[config.mk]
export PLATFORM = ihp-sg13g2
export DESIGN_NAME = oka_subproduct_engine_64bit
export DESIGN_NICKNAME = d
export VERILOG_FILES = /design/src/rtl/oka_subproduct_engine_64bit_pkg.sv /design/src/rtl/oka_subproduct_engine_64bit_gf2_digit_mult.sv /design/src/rtl/oka_subproduct_engine_64bit.sv
export SDC_FILE = /design/constraint.sdc
export NUM_CORES = 1
export LEC_CHECK = 0
export ABC_CLOCK_PERIOD_IN_PS = 1550
export BUFFER_PORTS_ARGS = -buffer_cell sg13g2_buf_4
export CORE_MARGIN = 24
export CORE_UTILIZATION = 52
export CTS_BUF_LIST = sg13g2_buf_16
export DETAILED_ROUTE_END_ITERATION = 10
export PLACE_DENSITY = 0.82
export SLEW_MARGIN = 15
export SYNTH_ARGS = -nofsm -noshare
export SYNTH_HDL_FRONTEND = slang
export SYNTH_SLANG_ARGS = --single-unit
[constraint.sdc]
create_clock -name clk -period 1.55 [get_ports clk]
set_clock_uncertainty 0.2 [all_clocks]
set_input_delay 0.2325 -clock clk [delete_from_list [all_inputs] [get_ports clk]]
set_output_delay 0.2325 -clock clk [all_outputs]
set_load 0.02 [all_outputs]
[src/rtl/oka_subproduct_engine_64bit_pkg.sv]
// oka_pkg: shared widths, FSM states and digit-size legality check for the OKA sub-product engine
package oka_pkg;
    localparam int OKA_N  = 64;
    localparam int OKA_H  = 32;
    localparam int OKA_PW = 63;

    typedef enum logic [1:0] {IDLE, BUSY, DONE} state_t;

    function automatic bit legal_d(input int d);
        return d == 1 || d == 2 || d == 4 || d == 8 || d == 16 || d == 32;
    endfunction
endpackage

[src/rtl/oka_subproduct_engine_64bit_gf2_digit_mult.sv]
// gf2_digit_mult: HxH digit-serial carry-less multiply-accumulate, MSB digit of bop first
module gf2_digit_mult #(
    parameter int H  = 32,
    parameter int D  = 1,
    parameter int CW = 5
) (
    input  logic           clk,
    input  logic           rst_n,
    input  logic           start,
    input  logic           step,
    input  logic [CW-1:0]  cnt,
    input  logic [H-1:0]   aop,
    input  logic [H-1:0]   bop,
    output logic [2*H-2:0] acc
);
    logic [D-1:0]   dig;
    logic [2*H-2:0] part;

    assign dig = D'(bop >> (H - D - int'(cnt) * D));

    // partial product of aop with the current D-bit digit of bop
    always_comb begin
        part = '0;
        for (int j = 0; j < D; j++)
            part = part ^ (dig[j] ? ({{(H - 1){1'b0}}, aop} << j) : '0);
    end

    // Horner accumulation: shift previous result up one digit, fold in the new partial
    always_ff @(posedge clk) begin
        if (!rst_n)
            acc <= '0;
        else if (start)
            acc <= '0;
        else if (step)
            acc <= (acc << D) ^ part;
    end
endmodule

[src/rtl/oka_subproduct_engine_64bit.sv]
// oka_subproduct_engine_64bit: even/odd split and digit-serial P0, P2, M sub-products for OKA
module oka_subproduct_engine_64bit
    import oka_pkg::*;
#(
    parameter int N = 64,
    parameter int D = 1
) (
    input  logic              clk,
    input  logic              rst_n,
    input  logic              in_valid,
    output logic              in_ready,
    input  logic [N-1:0]      a,
    input  logic [N-1:0]      b,
    output logic              out_valid,
    input  logic              out_ready,
    output logic [OKA_PW-1:0] B2_in1,
    output logic [OKA_PW-1:0] B2_in2,
    output logic [OKA_PW-1:0] B2_in3,
    output logic [OKA_PW-1:0] B2_in4
);
    localparam int CW = (OKA_H / D > 1) ? $clog2(OKA_H / D) : 1;
    localparam logic [CW-1:0] LAST = CW'(OKA_H / D - 1);

    generate
        if (N != OKA_N || !legal_d(D)) begin : g_bad
            $error("oka_subproduct_engine_64bit: N must be 64 and D one of 1,2,4,8,16,32");
        end
    endgenerate

    state_t             state, nxt;
    logic [CW-1:0]      cnt;
    logic [OKA_H-1:0]   sae, sao, sbe, sbo;
    logic [OKA_H-1:0]   ae, ao, be, bo, am, bm;
    logic               accept, step;
    logic [OKA_PW-1:0]  acc_p0, acc_p2, acc_m;

    // even/odd coefficient split of both operands
    always_comb begin
        sae = '0;
        sao = '0;
        sbe = '0;
        sbo = '0;
        for (int i = 0; i < OKA_H; i++) begin
            sae[i] = a[2*i];
            sao[i] = a[2*i+1];
            sbe[i] = b[2*i];
            sbo[i] = b[2*i+1];
        end
    end

    assign accept = in_valid && in_ready;
    assign step   = state == BUSY;

    // FSM state register
    always_ff @(posedge clk) begin
        if (!rst_n)
            state <= IDLE;
        else
            state <= nxt;
    end

    // next state and handshake outputs
    always_comb begin
        nxt       = state;
        in_ready  = state == IDLE;
        out_valid = state == DONE;
        if (state == IDLE && in_valid)
            nxt = BUSY;
        if (state == BUSY && cnt == LAST)
            nxt = DONE;
        if (state == DONE && out_ready)
            nxt = IDLE;
    end

    // operand latch on accept and digit counter during BUSY
    always_ff @(posedge clk) begin
        if (!rst_n) begin
            cnt <= '0;
            ae  <= '0;
            ao  <= '0;
            be  <= '0;
            bo  <= '0;
            am  <= '0;
            bm  <= '0;
        end else if (accept) begin
            cnt <= '0;
            ae  <= sae;
            ao  <= sao;
            be  <= sbe;
            bo  <= sbo;
            am  <= sae ^ sao;
            bm  <= sbe ^ sbo;
        end else if (step) begin
            cnt <= cnt + CW'(1);
        end
    end

    gf2_digit_mult #(.H(OKA_H), .D(D), .CW(CW)) u_p0 (
        .clk(clk), .rst_n(rst_n), .start(accept), .step(step), .cnt(cnt),
        .aop(ae), .bop(be), .acc(acc_p0)
    );

    gf2_digit_mult #(.H(OKA_H), .D(D), .CW(CW)) u_p2 (
        .clk(clk), .rst_n(rst_n), .start(accept), .step(step), .cnt(cnt),
        .aop(ao), .bop(bo), .acc(acc_p2)
    );

    gf2_digit_mult #(.H(OKA_H), .D(D), .CW(CW)) u_m (
        .clk(clk), .rst_n(rst_n), .start(accept), .step(step), .cnt(cnt),
        .aop(am), .bop(bm), .acc(acc_m)
    );

    assign B2_in1 = acc_p0;
    assign B2_in2 = acc_m;
    assign B2_in3 = acc_p0 ^ acc_p2;
    assign B2_in4 = acc_p2;
endmodule
After elaboration in Yosys (flattened, before gate mapping) --
Cells that the tools add are included.
Operators by class: add/subtract/negate cells 2, equal/unequal tests 3, shift operators 3, muxes and demuxes 5, bitwise logic cells 7, reduce and logical (&&, ||, !) cells 8
Operators by type and width (count):
- $xor 63x63->63 | 4
- $mux 32 | 3
- $shr 32x32->1 | 3
- $xor 32x32->32 | 2
- $sub 5x5->6 const A | 1
- $add 5x1->5 const B | 1
- $eq 5x5->1 const B | 1
- $mux 2 | 2
- $reduce_or 2->1 | 2
- $logic_and 1x1->1 | 3
- $reduce_or 3->1 | 1
- $eq 2x1->1 const B | 1
- $eq 2x2->1 const B | 1
- $logic_not 2->1 | 1
- $reduce_bool 2->1 | 1
- $not 1->1 | 1
Word-level totals: bits in registers 388, output and inout port bits 254

Longest topological paths before layout --
Gate-level depths: netlist of run 1.
depth after elaboration 4, mapped depth 9

By module --
From an unflattened synthesis of run 1, not the netlist that was laid out.
Unflattened totals: cells, all modules 2440, area total of the unflattened synthesis 41096.2 µm²
By module, submodules not included:
- gf2_digit_mult | instances 3, cells an instance 462, area each 7435.4 µm², sequential area each 3086.3 µm²
- oka_subproduct_engine_64bit | instances 1, cells an instance 1054, area each 18789.9 µm², sequential area each 9748.8 µm²

Least setup slack after synthesis of run 1 --
Ideal clock, no wire load.
path kind reg-to-reg, start point reg cnt[1], end point reg u_m.acc[27], arrival time 1.276 ns, data required time 1.227 ns, slack -0.049 ns, stages on the path, launching flop included 10, period minus slack after synthesis 1.599 ns, cell sequence dfrbpq_1 buf_16 buf_16 mux4_1 mux4_1 mux2_2 buf_16 buf_16 or2_2 nand4_1
Between the ends: longest elaborated chain between the ends 4
Ends and longest elaborated chain:
- start, declared | line oka_subproduct_engine_64bit.sv:31 | logic [CW-1:0] cnt;
- start signal, assigned | line oka_subproduct_engine_64bit.sv:94 | cnt <= cnt + CW'(1);
- $sub 5x5->6 | line oka_subproduct_engine_64bit_gf2_digit_mult.sv:19 | assign dig = D'(bop >> (H - D - int'(cnt) * D));
- $shr 32x32->1 | line oka_subproduct_engine_64bit_gf2_digit_mult.sv:19
- $mux 32 | line oka_subproduct_engine_64bit_gf2_digit_mult.sv:25 | part = part ^ (dig[j] ? ({{(H - 1){1'b0}}, aop} << j) : '0);
- $xor 63x63->63 | line oka_subproduct_engine_64bit_gf2_digit_mult.sv:35 | acc <= (acc << D) ^ part;
- end signal, assigned | line oka_subproduct_engine_64bit_gf2_digit_mult.sv:35
- end, declared | line oka_subproduct_engine_64bit_gf2_digit_mult.sv:14 | output logic [2*H-2:0] acc
Every way passes these cells. A chain may end at the register's enable or synchronous reset.

Final worst setup path of run 1 --
start point reg cnt[1], end point reg u_p0.acc[28]
Between the ends: longest elaborated chain between the ends 4
Ends and longest elaborated chain (line):
- $sub 5x5->6 | oka_subproduct_engine_64bit_gf2_digit_mult.sv:19
- $shr 32x32->1 | oka_subproduct_engine_64bit_gf2_digit_mult.sv:19
- $mux 32 | oka_subproduct_engine_64bit_gf2_digit_mult.sv:25
- $xor 63x63->63 | oka_subproduct_engine_64bit_gf2_digit_mult.sv:35
- end signal, assigned | oka_subproduct_engine_64bit_gf2_digit_mult.sv:35
- end, declared | oka_subproduct_engine_64bit_gf2_digit_mult.sv:14
Every way passes these cells.

==> results_tabular.tex, run 1 <==
\begin{tabular}{lr}
\hline
Metric & Value \\
\hline
\multicolumn{2}{l}{\textbf{Placed design}} \\
Placement Setup Slack & -210 ps \\
Quantity of I/O buffers inserted on ports & 385 \\
Weighted congestion reported at the end of routability-driven placement & 0.567 \\
Half-perimeter wire length after detailed placement & 82.7 mm \\
Post-Place Cells & 3314 \\
\multicolumn{2}{l}{\textbf{Global route}} \\
Global-route wire length before repair & 161 mm \\
Total global routing track utilization & 0.129 \\
Maximum number of pins on one net before global-route repair & 9 \\
Antenna violations before repair & 0 \\
Total overflow reported by the global router & 0 \\
Vias in the first global route & 20735 \\
\multicolumn{2}{l}{\textbf{Yosys}} \\
Ys Warns & 1 \\
Share of synthesized area occupied by flip-flops and latches & 0.464 \\
Avg Synthesized Cell Area & 17.1 sq um \\
Top cell type by total area after synthesis & dfrbpq\_1 \\
Share of Yosys cell area claimed by the top area cell type & 0.464 \\
Flip-flop cell with the highest count after synthesis & dfrbpq\_1 \\
Post-Syn Instances & 2392 \\
Area of the mapped netlist & 40900 sq um \\
Seq cells post-synth & 388 \\
Ranking of synthesized cells by area & dfrbpq\_1, nand3\_1, nand2\_1 \\
Number of library cell types mapped by synthesis & 29 \\
\multicolumn{2}{l}{\textbf{Die}} \\
Initial core utilization & 0.529 \\
I/O Pins & 386 \\
Full die area & 108000 sq um \\
Placeable Area & 77400 sq um \\
Die Height & 329 um \\
Number of core rows & 73 \\
Tap cells & 0 \\
Die width & 329 um \\
\multicolumn{2}{l}{\textbf{Power and ir drop}} \\
Maximum ir drop on the vdd rail & 31.2 mV \\
Cell internal pwr & 21.5 mW \\
Part of the total power dissipated in the clock network & 0.354 \\
Switching Share & 0.177 \\
Combinational share of power & 0.104 \\
Pleak & 1920 nW \\
Pwr per Cell Area & 473 nW/um\^{}2 \\
Switch Pwr & 4.63 mW \\
Fraction of power consumed by sequential logic & 0.543 \\
\multicolumn{2}{l}{\textbf{Final layout}} \\
Proportion of layout cells with a drive suffix above 1 & 0.197 \\
Antenna diode count & 0 \\
Fill count & 3209 \\
Number of nets in the layout & 3633 \\
Storage element area & 19000 sq um \\
Most frequent standard cell in the layout excluding fill and tap cells & buf\_4 \\
Area growth syn-to-layout & 34.8\% \\
Top library cells by usage in the layout, fill and taps aside & buf\_4, tiehi, dfrbpq\_1 \\
Total area of multi-input combinational cells & 16800 sq um \\
Non-filler cells, final & 3507 \\
\multicolumn{2}{l}{\textbf{Setup path}} \\
Internal reg-to-reg setup slack & -260 ps \\
Data arrival time of the critical path & 1750 ps \\
Required time at the worst-slack endpoint & 1490 ps \\
Capturing element type of the critical path & flop \\
Slowest cell on crit path & mux4\_1 \\
Crit path kind & reg -> reg \\
Series of cell instances along the critical path & buf\_16 > mux4\_1 > mux4\_1 > mux2\_2 > buf\_8 > buf\_8 > nand3\_1 > nand4\_1 \\
Category of the worst setup path launch point & flop \\
Delay-heaviest family, CP & multiplexers \\
Largest incremental delay on the critical path & 250 ps \\
Maximum fanout encountered on the critical timing path & 8 \\
CP Buf/Inv Count & 3 \\
\multicolumn{2}{l}{\textbf{Outcome}} \\
Violations in the final reports & negative setup slack \\
Outcome & finished with violations \\
\multicolumn{2}{l}{\textbf{Timing}} \\
Slew margin rel. & 0.893 \\
Number of pins with negative max-slew slack in the final report & 0 \\
Count of final hold-check violations & 0 \\
Upper clock frequency limit & 0.554 GHz \\
Total negative slack & -16690 ps \\
Final Cycle Share & 1.17 \\
Transition time of the tightest slew-check pin & 267 ps \\
Worst-case setup margin in the final layout & -256 ps \\
Unrepaired setup endpoints after global routing & true \\
Min Tclk post-route & 1810 ps \\
Final setup violating endpoints & 96 \\
Pins over their fanout limit & 0 \\
\multicolumn{2}{l}{\textbf{Detailed routing}} \\
Vias & 21174 \\
Detailed-route wire length per cell & 31.0 um \\
Violation count after the first detailed-route iteration & 1645 \\
Number of detailed-route iterations in the first pass & 5 \\
DRC viols & 0 \\
Vias per cell & 6.04 \\
Wirelength, routed & 109 mm \\
Number of nets with antenna violations after routing & 0 \\
\multicolumn{2}{l}{\textbf{Clock network}} \\
Reg clk slew, reported paths & 30 ps \\
Library cell used as clock root buffer & buf\_16 \\
CTS Buf Count & 58 \\
Longest Clk Path Bufs & 3 \\
Clock insertion delay at the later pin of the skew report & 290 ps \\
TritonCTS clock tree & built \\
CTS H-tree lvls & 3 \\
Clock sink total & 388 \\
\multicolumn{2}{l}{\textbf{Flow run}} \\
\# Max-Cap Violations & 0 \\
\multicolumn{2}{l}{\textbf{Hold path}} \\
Path class of the lowest-slack min-delay path & in -> reg \\
\hline
\end{tabular}
==> sequential cells by signal, summed over array words and instances, names as in the netlist <==
name      count
u_p0.acc     63
state         2
am           32
u_p2.acc     63
cnt           5
ao           32
bm           32
ae           32
u_m.acc      63
bo           32
be           32
==> power groups by stage <==
stage                     clock network, mW  registers [mW]  logic [mW]
final                                  9.23            14.2        2.71
after global routing                   9.62            14.2        2.90
after CTS                              9.22            14.1        2.57
after detailed placement                  0            14.3        2.23
after global placement                    0            14.2        2.13
after floorplan                           0            14.2        1.54
==> worst register-to-register path, stage by stage, from the launching register on <==
cell and delay (ps):
dfrbpq_2 230, buf_16 110, mux4_1 230, mux4_1 250
mux2_2 250, buf_8 130, buf_8 80, nand3_1 60
nand4_1 130
==> cell type report <==
class / instances / area share
flip-flops and latches: 388 / 0.344
multi-input cells: 1638 / 0.304
repair buffers: 929 / 0.237
clock buffers: 65 / 0.0534
tie cells: 388 / 0.0510
inverters: 98 / 0.00980
clock inverters: 1 / 0.000197
==> stage by stage <==
stage | area [sq um] | total power [mW] | hold slack, ps | util
after floorplan | 43700 | 15.7 | 80.0 | -
after global placement | 49400 | 16.4 | 91.1 | 0.638
after detailed placement | 49400 | 16.5 | 95.1 | 0.639
after CTS | 54900 | 25.9 | 0.383 | 0.710
after global routing | 55200 | 26.7 | 5.20 | 0.713
final | 55200 | 26.1 | 47.0 | 0.713
==> routing by layer <==
layer	global-route usage	routed length [um]
Metal2	0.333	56600
Metal3	0.183	44000
Metal4	0.0162	8200
Metal5	0	53
==> path summary, 6_finish.rpt <==
path | end | start | cells after the start
hold reg to reg | ao[8] | ao[8] | 2
setup / recovery | u_p0.acc[28] | cnt[1] | 8
hold / removal | be[28] | b[56] | 3
setup reg to reg | u_p0.acc[28] | cnt[1] | 8
==> kinds of logic (layout without fill, tap and decap cells) <==
kind of cell,Yosys count,in the layout,synth area share
AOI/OAI and AO/OA,228,228,0.0505
xor gates and xnor gates,132,132,0.0468
buffers and inverters,365,1093,0.125
DFF,388,388,0.464
muxes,97,97,0.0578
other,1,388,0.000177
and+or+nand+nor,1181,1181,0.255
==> repair_timing <==
item	4_1_cts	5_1_grt
endpoints found under the setup margin	117	133
endpoints found under the hold margin	135	0
hold buffers	123	0
pin swaps	41	32
gates resized for setup	45	26
setup buffers	3	2
gates cloned	0	0
==> synth_stat cells, types with 47 or more instances <==
library cell  count
xnor2_1          67
inv_1            96
nor2_1           70
or2_1            48
nand4_1         187
or2_2            47
o21ai_1          66
buf_8            62
buf_4            59
nand3_1         283
buf_2            67
a21oi_1         162
nand2_1         318
and2_1           65
xor2_1           65
nor3_1           93
dfrbpq_1        388
nand2b_1         66
mux2_1           64
Power figures use the tool's default switching activity.
==> run 2, diff against run 1 <==
- ABC_CLOCK_PERIOD_IN_PS: 1550 -> 1700
- CORE_UTILIZATION: 52 -> 58
- PLACE_DENSITY: 0.82 -> 0.87
- clock period: 1.55 -> 1.7 ns (I/O delays scaled with it)
==> run 2 against run 1 <==
Against the previous run: the flow still finishes with violations (negative setup slack); setup slack better by 150 ps; design area down 3.7%; cell count down 2.5%; fmax about the same; worst hold slack worse by 1.8 ps; power down 9.7%; critical path type unchanged; via count up 0.45%; non-clock buffer count down 88; die area down 8.9%; clock-buffer cell count unchanged.
==> results_tabular.tex, run 2 (same netlist as run 1, synthesis figures left out) <==
\begin{tabular}{lr}
\hline
Metric & Value \\
\hline
\multicolumn{2}{l}{\textbf{Global route}} \\
Maximum number of pins on one net before global-route repair & 9 (unchanged) \\
Total global routing track utilization & 0.137 (+0.00860) \\
Total overflow reported by the global router & 0 (unchanged) \\
Global-route wire length before repair & 157 mm (-2.3\%) \\
Antenna violations before repair & 0 (unchanged) \\
Vias in the first global route & 20307 (-2.1\%) \\
\multicolumn{2}{l}{\textbf{Outcome}} \\
Outcome & finished with violations \\
Violations in the final reports & negative setup slack \\
\multicolumn{2}{l}{\textbf{Clock network}} \\
Reg clk slew, reported paths & 30 ps (about the same) \\
CTS Buf Count & 58 (unchanged) \\
CTS H-tree lvls & 3 (unchanged) \\
TritonCTS clock tree & built \\
Clock sink total & 388 (unchanged) \\
Library cell used as clock root buffer & buf\_16 \\
Clock insertion delay at the later pin of the skew report & 290 ps (about the same) \\
Longest Clk Path Bufs & 3 (unchanged) \\
\multicolumn{2}{l}{\textbf{Setup path}} \\
Number of cells traversed by the worst register-to-register path & 9 (+1) \\
Capturing element type of the critical path & flop \\
Series of cell instances along the critical path & buf\_8 > mux4\_1 > mux4\_1 > mux2\_2 > buf\_8 > buf\_16 > buf\_16 > or2\_2 > nand4\_1 \\
Crit path kind & reg -> reg \\
Maximum fanout encountered on the critical timing path & 7 (-1) \\
Slowest cell on crit path & mux4\_1 \\
Internal reg-to-reg setup slack & -110 ps (+150 ps) \\
Required time at the worst-slack endpoint & 1660 ps (+170 ps) \\
CP Buf/Inv Count & 4 (+1) \\
Data arrival time of the critical path & 1770 ps (+20 ps) \\
Largest incremental delay on the critical path & 260 ps (about the same) \\
Category of the worst setup path launch point & flop \\
Crit Reg-Reg Startpoint & cnt[1] \\
Worst r2r dst & u\_m.acc[15] \\
Delay-heaviest family, CP & multiplexers \\
\multicolumn{2}{l}{\textbf{Power and ir drop}} \\
Fraction of power consumed by sequential logic & 0.548 (+0.005) \\
Combinational share of power & 0.095 (-0.009) \\
Pleak & 1510 nW (-21\%) \\
Part of the total power dissipated in the clock network & 0.357 (+0.003) \\
Pwr per Cell Area & 443 nW/um\^{}2 (-6.2\%) \\
Post-layout power & 23.6 mW (-9.7\%) \\
Maximum ir drop on the vdd rail & 7.84 mV (-75\%) \\
Switch Pwr & 4.18 mW (-9.7\%) \\
Switching Share & 0.178 (about the same) \\
Cell internal pwr & 19.4 mW (-9.7\%) \\
\multicolumn{2}{l}{\textbf{Flow run}} \\
\# Max-Cap Violations & 0 (unchanged) \\
\multicolumn{2}{l}{\textbf{Final layout}} \\
Antenna diode count & 0 (unchanged) \\
Top library cells by usage in the layout, fill and taps aside & buf\_4, tiehi, dfrbpq\_1 \\
Layout Cell Area excl Fill & 53100 sq um (-3.7\%) \\
Most frequent standard cell in the layout excluding fill and tap cells & buf\_4 \\
Number of nets in the layout & 3545 (-2.4\%) \\
Area growth syn-to-layout & 29.8\% \\
Proportion of layout cells with a drive suffix above 1 & 0.189 (-0.00809) \\
Largest registers & u\_m.acc (63), u\_p0.acc (63), u\_p2.acc (63) \\
Non-filler cells, final & 3419 (-2.5\%) \\
\multicolumn{2}{l}{\textbf{Timing}} \\
Total negative slack & -5370 ps (+11320 ps) \\
Pins over their fanout limit & 0 (unchanged) \\
Number of pins with negative max-slew slack in the final report & 0 (unchanged) \\
Upper clock frequency limit & 0.554 GHz (about the same) \\
Worst-case setup margin in the final layout & -106 ps (+151 ps) \\
Final Cycle Share & 1.06 (-0.103) \\
Slew margin rel. & 0.902 (+0.00891) \\
Unrepaired setup endpoints after global routing & true \\
Transition time of the tightest slew-check pin & 245 ps (-22.3 ps) \\
Min Tclk post-route & 1810 ps (-0.527 ps) \\
Count of final hold-check violations & 0 (unchanged) \\
Final setup violating endpoints & 89 (-7.3\%) \\
\multicolumn{2}{l}{\textbf{Placed design}} \\
Half-perimeter wire length after detailed placement & 79.4 mm (-3.9\%) \\
Post-Place Cells & 3272 (-1.3\%) \\
Quantity of I/O buffers inserted on ports & 385 (unchanged) \\
Post-placement cell area & 48300 sq um (-2.4\%) \\
Weighted congestion reported at the end of routability-driven placement & 0.583 (+2.8\%) \\
Placement Setup Slack & -196 ps (+14.7 ps) \\
\multicolumn{2}{l}{\textbf{Detailed routing}} \\
Number of nets with antenna violations after routing & 0 (unchanged) \\
Violation count after the first detailed-route iteration & 1784 (+8.4\%) \\
Detailed-routing wirelength on Metal2 & 54.0 mm (-4.5\%) \\
Wirelength, routed & 107 mm (-2.1\%) \\
Metal3 routed wirelength & 42.7 mm (-3.0\%) \\
Vias per cell & 6.22 (+3.0\%) \\
Routed wl Metal4 & 9.74 mm (+19\%) \\
Vias & 21270 (+0.45\%) \\
Number of detailed-route iterations in the first pass & 5 (unchanged) \\
Detailed-route wire length per cell & 31.1 um (+0.38\%) \\
DRC viols & 0 (unchanged) \\
\multicolumn{2}{l}{\textbf{Hold path}} \\
Worst-case hold path end point & be[12] \\
Path class of the lowest-slack min-delay path & in -> reg \\
Worst Min Path Start & b[24] \\
Hold depth & 3 (unchanged) \\
\multicolumn{2}{l}{\textbf{Die}} \\
Die width & 314 um (-4.5\%) \\
Die Height & 314 um (-4.5\%) \\
Placeable Area & 69200 sq um (-10\%) \\
Tap cells & 0 (unchanged) \\
Number of core rows & 69 (-5.5\%) \\
I/O Pins & 386 (unchanged) \\
Initial core utilization & 0.591 (+0.0621) \\
Full die area & 98400 sq um (-8.9\%) \\
\hline
\end{tabular}
-- run 2: cell count changes in the layout (fill, tap and decap cells not counted), sizes merged --
cell and delta:
buf -37, dlygate4sd3 -51
-- run 2: how the worst max path moves through the flow --
stage | end | slack (ps) | start | depth (start not counted)
after global placement | u_p2.acc[11] | -90 | cnt[1] | 8
after detailed placement | u_p2.acc[11] | -200 | cnt[1] | 8
after CTS | u_p0.acc[1] | -80 | cnt[1] | 8
after global routing | u_p2.acc[30] | -160 | cnt[1] | 8
final | u_m.acc[15] | -110 | cnt[1] | 9
after floorplan | u_m.acc[27] | 100 | cnt[1] | 9
-- run 2: timing repair --
item | in CTS | in global routing
hold buffers | 72 | 0
resized for setup | 49 | 15
pin swaps | 88 | 27
setup buffers | 6 | 3
endpoints found under the hold margin | 74 | 0
setup endpoints to repair | 94 | 110
-- run 2: per-layer routing --
layer,vias to the layer above,global-route usage,share of wire
Metal4,14,0.0192,0.091
Metal2,9878,0.356,0.51
Metal3,1235,0.193,0.40
Metal5,-,0,0.00053
Metal1,10143,-,-
-- run 2: area by class of cell --
class / count / area (sq um)
Tie cell: 388 / 2820
Timing Repair Buffer: 841 / 11000
Fill cell: 2605 / 16100
Clock buffer: 65 / 2950
Inverter: 98 / 541
Multi-Input combinational cell: 1638 / 16800
Sequential cell: 388 / 19000
Clock inverter: 1 / 10.9
-- run 2: through the flow --
step	utilization	hold slack, ps
global placement	0.696	89.7
detailed placement	0.697	95.8
floorplan	-	80.0
global route	0.767	4.19
CTS	0.765	0.242
finish	0.767	45.2
-- run 2: worst min-delay path, cell delays in order --
cell and delay [ps]:
buf_4 60, mux2_1 110, and2_1 70
-- run 2: power by group through the flow --
stage | Clock (mW) | Sequential [mW] | Combinational (mW)
floorplan | 0 | 12.9 | 1.40
global placement | 0 | 13.0 | 1.78
detailed placement | 0 | 13.0 | 1.86
CTS | 8.36 | 12.9 | 2.13
global route | 8.72 | 12.9 | 2.40
finish | 8.40 | 12.9 | 2.24
==> run 3, diff against run 2 <==
- BUFFER_PORTS_ARGS: -buffer_cell sg13g2_buf_4 -> default
- CORE_UTILIZATION: 58 -> 60
- DONT_BUFFER_PORTS: default -> 1
- GPL_ROUTABILITY_DRIVEN: default -> 0
- HOLD_SLACK_MARGIN: default -> 0.02
- PLACE_DENSITY: 0.87 -> 0.83
==> run 3 against run 2 <==
Against the previous run: the run still ends with negative setup slack unresolved; combinational power about the same; register-to-register slack worse by 190 ps; clock power up 1%; die area down 2.8%; worst hold slack better by 3.8 ps; sequential share of layout area up 2.7 points; via count down 1.7%; first-iteration DRC count up 12%; fmax down 9.5%; routed wire length up 3.0%; cell count down 8.4%; largest cell class unchanged; largest power group unchanged.
==> results_tabular.tex, run 3 (same netlist as run 1, synthesis figures left out) <==
\begin{tabular}{lr}
\hline
Metric & Value \\
\hline
\multicolumn{2}{l}{\textbf{Die}} \\
Initial core utilization & 0.610 (+0.0186) \\
Tap cells & 0 (unchanged) \\
Number of core rows & 68 (-1.4\%) \\
Die Height & 309 um (-1.4\%) \\
Full die area & 95600 sq um (-2.8\%) \\
Placeable Area & 67100 sq um (-3.1\%) \\
I/O Pins & 386 (unchanged) \\
Die width & 309 um (-1.4\%) \\
\multicolumn{2}{l}{\textbf{Clock network}} \\
Clock sink total & 388 (unchanged) \\
Reg clk slew, reported paths & 30 ps (about the same) \\
CTS H-tree lvls & 3 (unchanged) \\
Clock insertion delay at the later pin of the skew report & 290 ps (about the same) \\
Longest Clk Path Bufs & 3 (unchanged) \\
CTS Buf Count & 58 (unchanged) \\
TritonCTS clock tree & built \\
Library cell used as clock root buffer & buf\_16 \\
\multicolumn{2}{l}{\textbf{Timing}} \\
Upper clock frequency limit & 0.501 GHz (-9.5\%) \\
Final setup violating endpoints & 95 (+6.7\%) \\
Number of pins with negative max-slew slack in the final report & 0 (unchanged) \\
Final Cycle Share & 1.17 (+0.111) \\
Total negative slack & -17130 ps (-11760 ps) \\
Min Tclk post-route & 1990 ps (+189 ps) \\
Count of final hold-check violations & 0 (unchanged) \\
Transition time of the tightest slew-check pin & 365 ps (+120 ps) \\
Unrepaired setup endpoints after global routing & true \\
Worst-case setup margin in the final layout & -295 ps (-189 ps) \\
Slew margin rel. & 0.854 (-0.0480) \\
Pins over their fanout limit & 0 (unchanged) \\
\multicolumn{2}{l}{\textbf{Detailed routing}} \\
Vias per cell & 6.68 (+7.3\%) \\
Detailed-route wire length per cell & 35.0 um (+12\%) \\
Number of detailed-route iterations in the first pass & 5 (unchanged) \\
Wirelength, routed & 110 mm (+3.0\%) \\
Vias & 20915 (-1.7\%) \\
Number of nets with antenna violations after routing & 0 (unchanged) \\
DRC viols & 0 (unchanged) \\
Violation count after the first detailed-route iteration & 1998 (+12\%) \\
\multicolumn{2}{l}{\textbf{Power and ir drop}} \\
Pwr per Cell Area & 480 nW/um\^{}2 (+8.2\%) \\
Post-layout power & 23.7 mW (+0.56\%) \\
Maximum ir drop on the vdd rail & 8.09 mV (+3.2\%) \\
Pleak & 1530 nW (+1.2\%) \\
\multicolumn{2}{l}{\textbf{Final layout}} \\
Antenna diode count & 0 (unchanged) \\
Largest registers & u\_m.acc (63), u\_p0.acc (63), u\_p2.acc (63) \\
Most frequent standard cell in the layout excluding fill and tap cells & tiehi \\
Top library cells by usage in the layout, fill and taps aside & tiehi, dfrbpq\_1, nand2\_1 \\
Number of nets in the layout & 3258 (-8.1\%) \\
Area growth syn-to-layout & 20.6\% \\
Non-filler cells, final & 3132 (-8.4\%) \\
Proportion of layout cells with a drive suffix above 1 & 0.0846 (-0.104) \\
Layout Cell Area excl Fill & 49400 sq um (-7.1\%) \\
\multicolumn{2}{l}{\textbf{Setup path}} \\
Data arrival time of the critical path & 1920 ps (+150 ps) \\
Series of cell instances along the critical path & buf\_16 > buf\_4 > mux4\_1 > mux4\_1 > mux2\_2 > buf\_8 > buf\_16 > nand3\_1 > nand4\_1 \\
Capturing element type of the critical path & flop \\
CP Buf/Inv Count & 4 (unchanged) \\
Largest incremental delay on the critical path & 300 ps (+40 ps) \\
Required time at the worst-slack endpoint & 1620 ps (-40 ps) \\
Slowest cell on crit path & mux4\_1 \\
Crit path kind & reg -> reg \\
Delay-heaviest family, CP & multiplexers \\
Maximum fanout encountered on the critical timing path & 5 (-2) \\
Category of the worst setup path launch point & flop \\
\multicolumn{2}{l}{\textbf{Placed design}} \\
Half-perimeter wire length after detailed placement & 73.4 mm (-7.5\%) \\
Post-Place Cells & 2871 (-12\%) \\
Post-placement cell area & 42800 sq um (-11\%) \\
Quantity of I/O buffers inserted on ports & 0 (-100\%) \\
\multicolumn{2}{l}{\textbf{Global route}} \\
Global-route wire length before repair & 154 mm (-2.2\%) \\
Total global routing track utilization & 0.140 (+0.00254) \\
Total overflow reported by the global router & 0 (unchanged) \\
Antenna violations before repair & 0 (unchanged) \\
Vias in the first global route & 19349 (-4.7\%) \\
Maximum number of pins on one net before global-route repair & 65 (+56) \\
\multicolumn{2}{l}{\textbf{Hold path}} \\
Path class of the lowest-slack min-delay path & in -> reg \\
\multicolumn{2}{l}{\textbf{Outcome}} \\
Outcome & finished with violations \\
Violations in the final reports & negative setup slack \\
\multicolumn{2}{l}{\textbf{Flow run}} \\
\# Max-Cap Violations & 0 (unchanged) \\
\hline
\end{tabular}
-- run 3: cell count changes in the layout (fill, tap and decap cells not counted), sizes merged --
cell / previous run / this run
buf: 834 / 457
dlygate4sd3: 72 / 162
-- run 3: cell type report --
class | instances | area, sq um
sequential | 388 | 19000
inverter | 98 | 541
clock inverter | 1 | 10.9
clock buffer | 65 | 2950
fill | 2675 | 17800
timing repair buffer | 554 | 7250
tie | 388 | 2820
multi-input combinational | 1638 | 16800
-- run 3: through the flow --
step,worst slack (ps),util,hold slack (ps)
6_report,-295,0.735,49.0
5_1_grt,-357,0.735,32.5
4_1_cts,-85.8,0.729,20.7
3_5_place_dp,-155,0.638,95.6
3_3_place_gp,-116,0.637,92.0
2_1_floorplan,101,-,80.0
-- run 3: worst min-delay path: cells and delay by family --
kind,cells,cell delay (ps)
buffers and inverters,1,120
AO/OA/AOI/OAI,1,40
AND/OR/NAND/NOR,1,70
-- run 3: worst paths after layout --
path	start	to	slack, ps	cells past startpoint
worst max-delay path	cnt[1]	u_p0.acc[28]	-290	9
worst min-delay path	rst_n	u_m.acc[42]	50	3
worst max register to register	cnt[1]	u_p0.acc[28]	-290	9
worst min register to register	ao[0]	u_p2.acc[0]	100	2
-- run 3: routing by layer --
layer	share of wire	wire length, um	track usage	vias up
Metal3	0.40	44300	0.201	1410
Metal2	0.49	54100	0.357	9923
Metal1	-	-	-	9560
Metal5	0.0010	111	0	-
Metal4	0.10	11100	0.0201	22
-- run 3: repair_timing --
item,in CTS,in global routing
setup endpoints to repair,92,135
endpoints found under the hold margin,189,1
hold buffers,160,2
gates resized for setup,36,19
pin swaps,55,34
gates cloned,0,0
setup buffers,9,14
-- run 3: where the power goes --
| part | total, mW | internal, mW | switching, mW |
|---|---|---|---|
| sequential | 12.9 | 12.8 | 0.184 |
| clock | 8.51 | 5.56 | 2.95 |
| combinational | 2.24 | 1.06 | 1.19 |
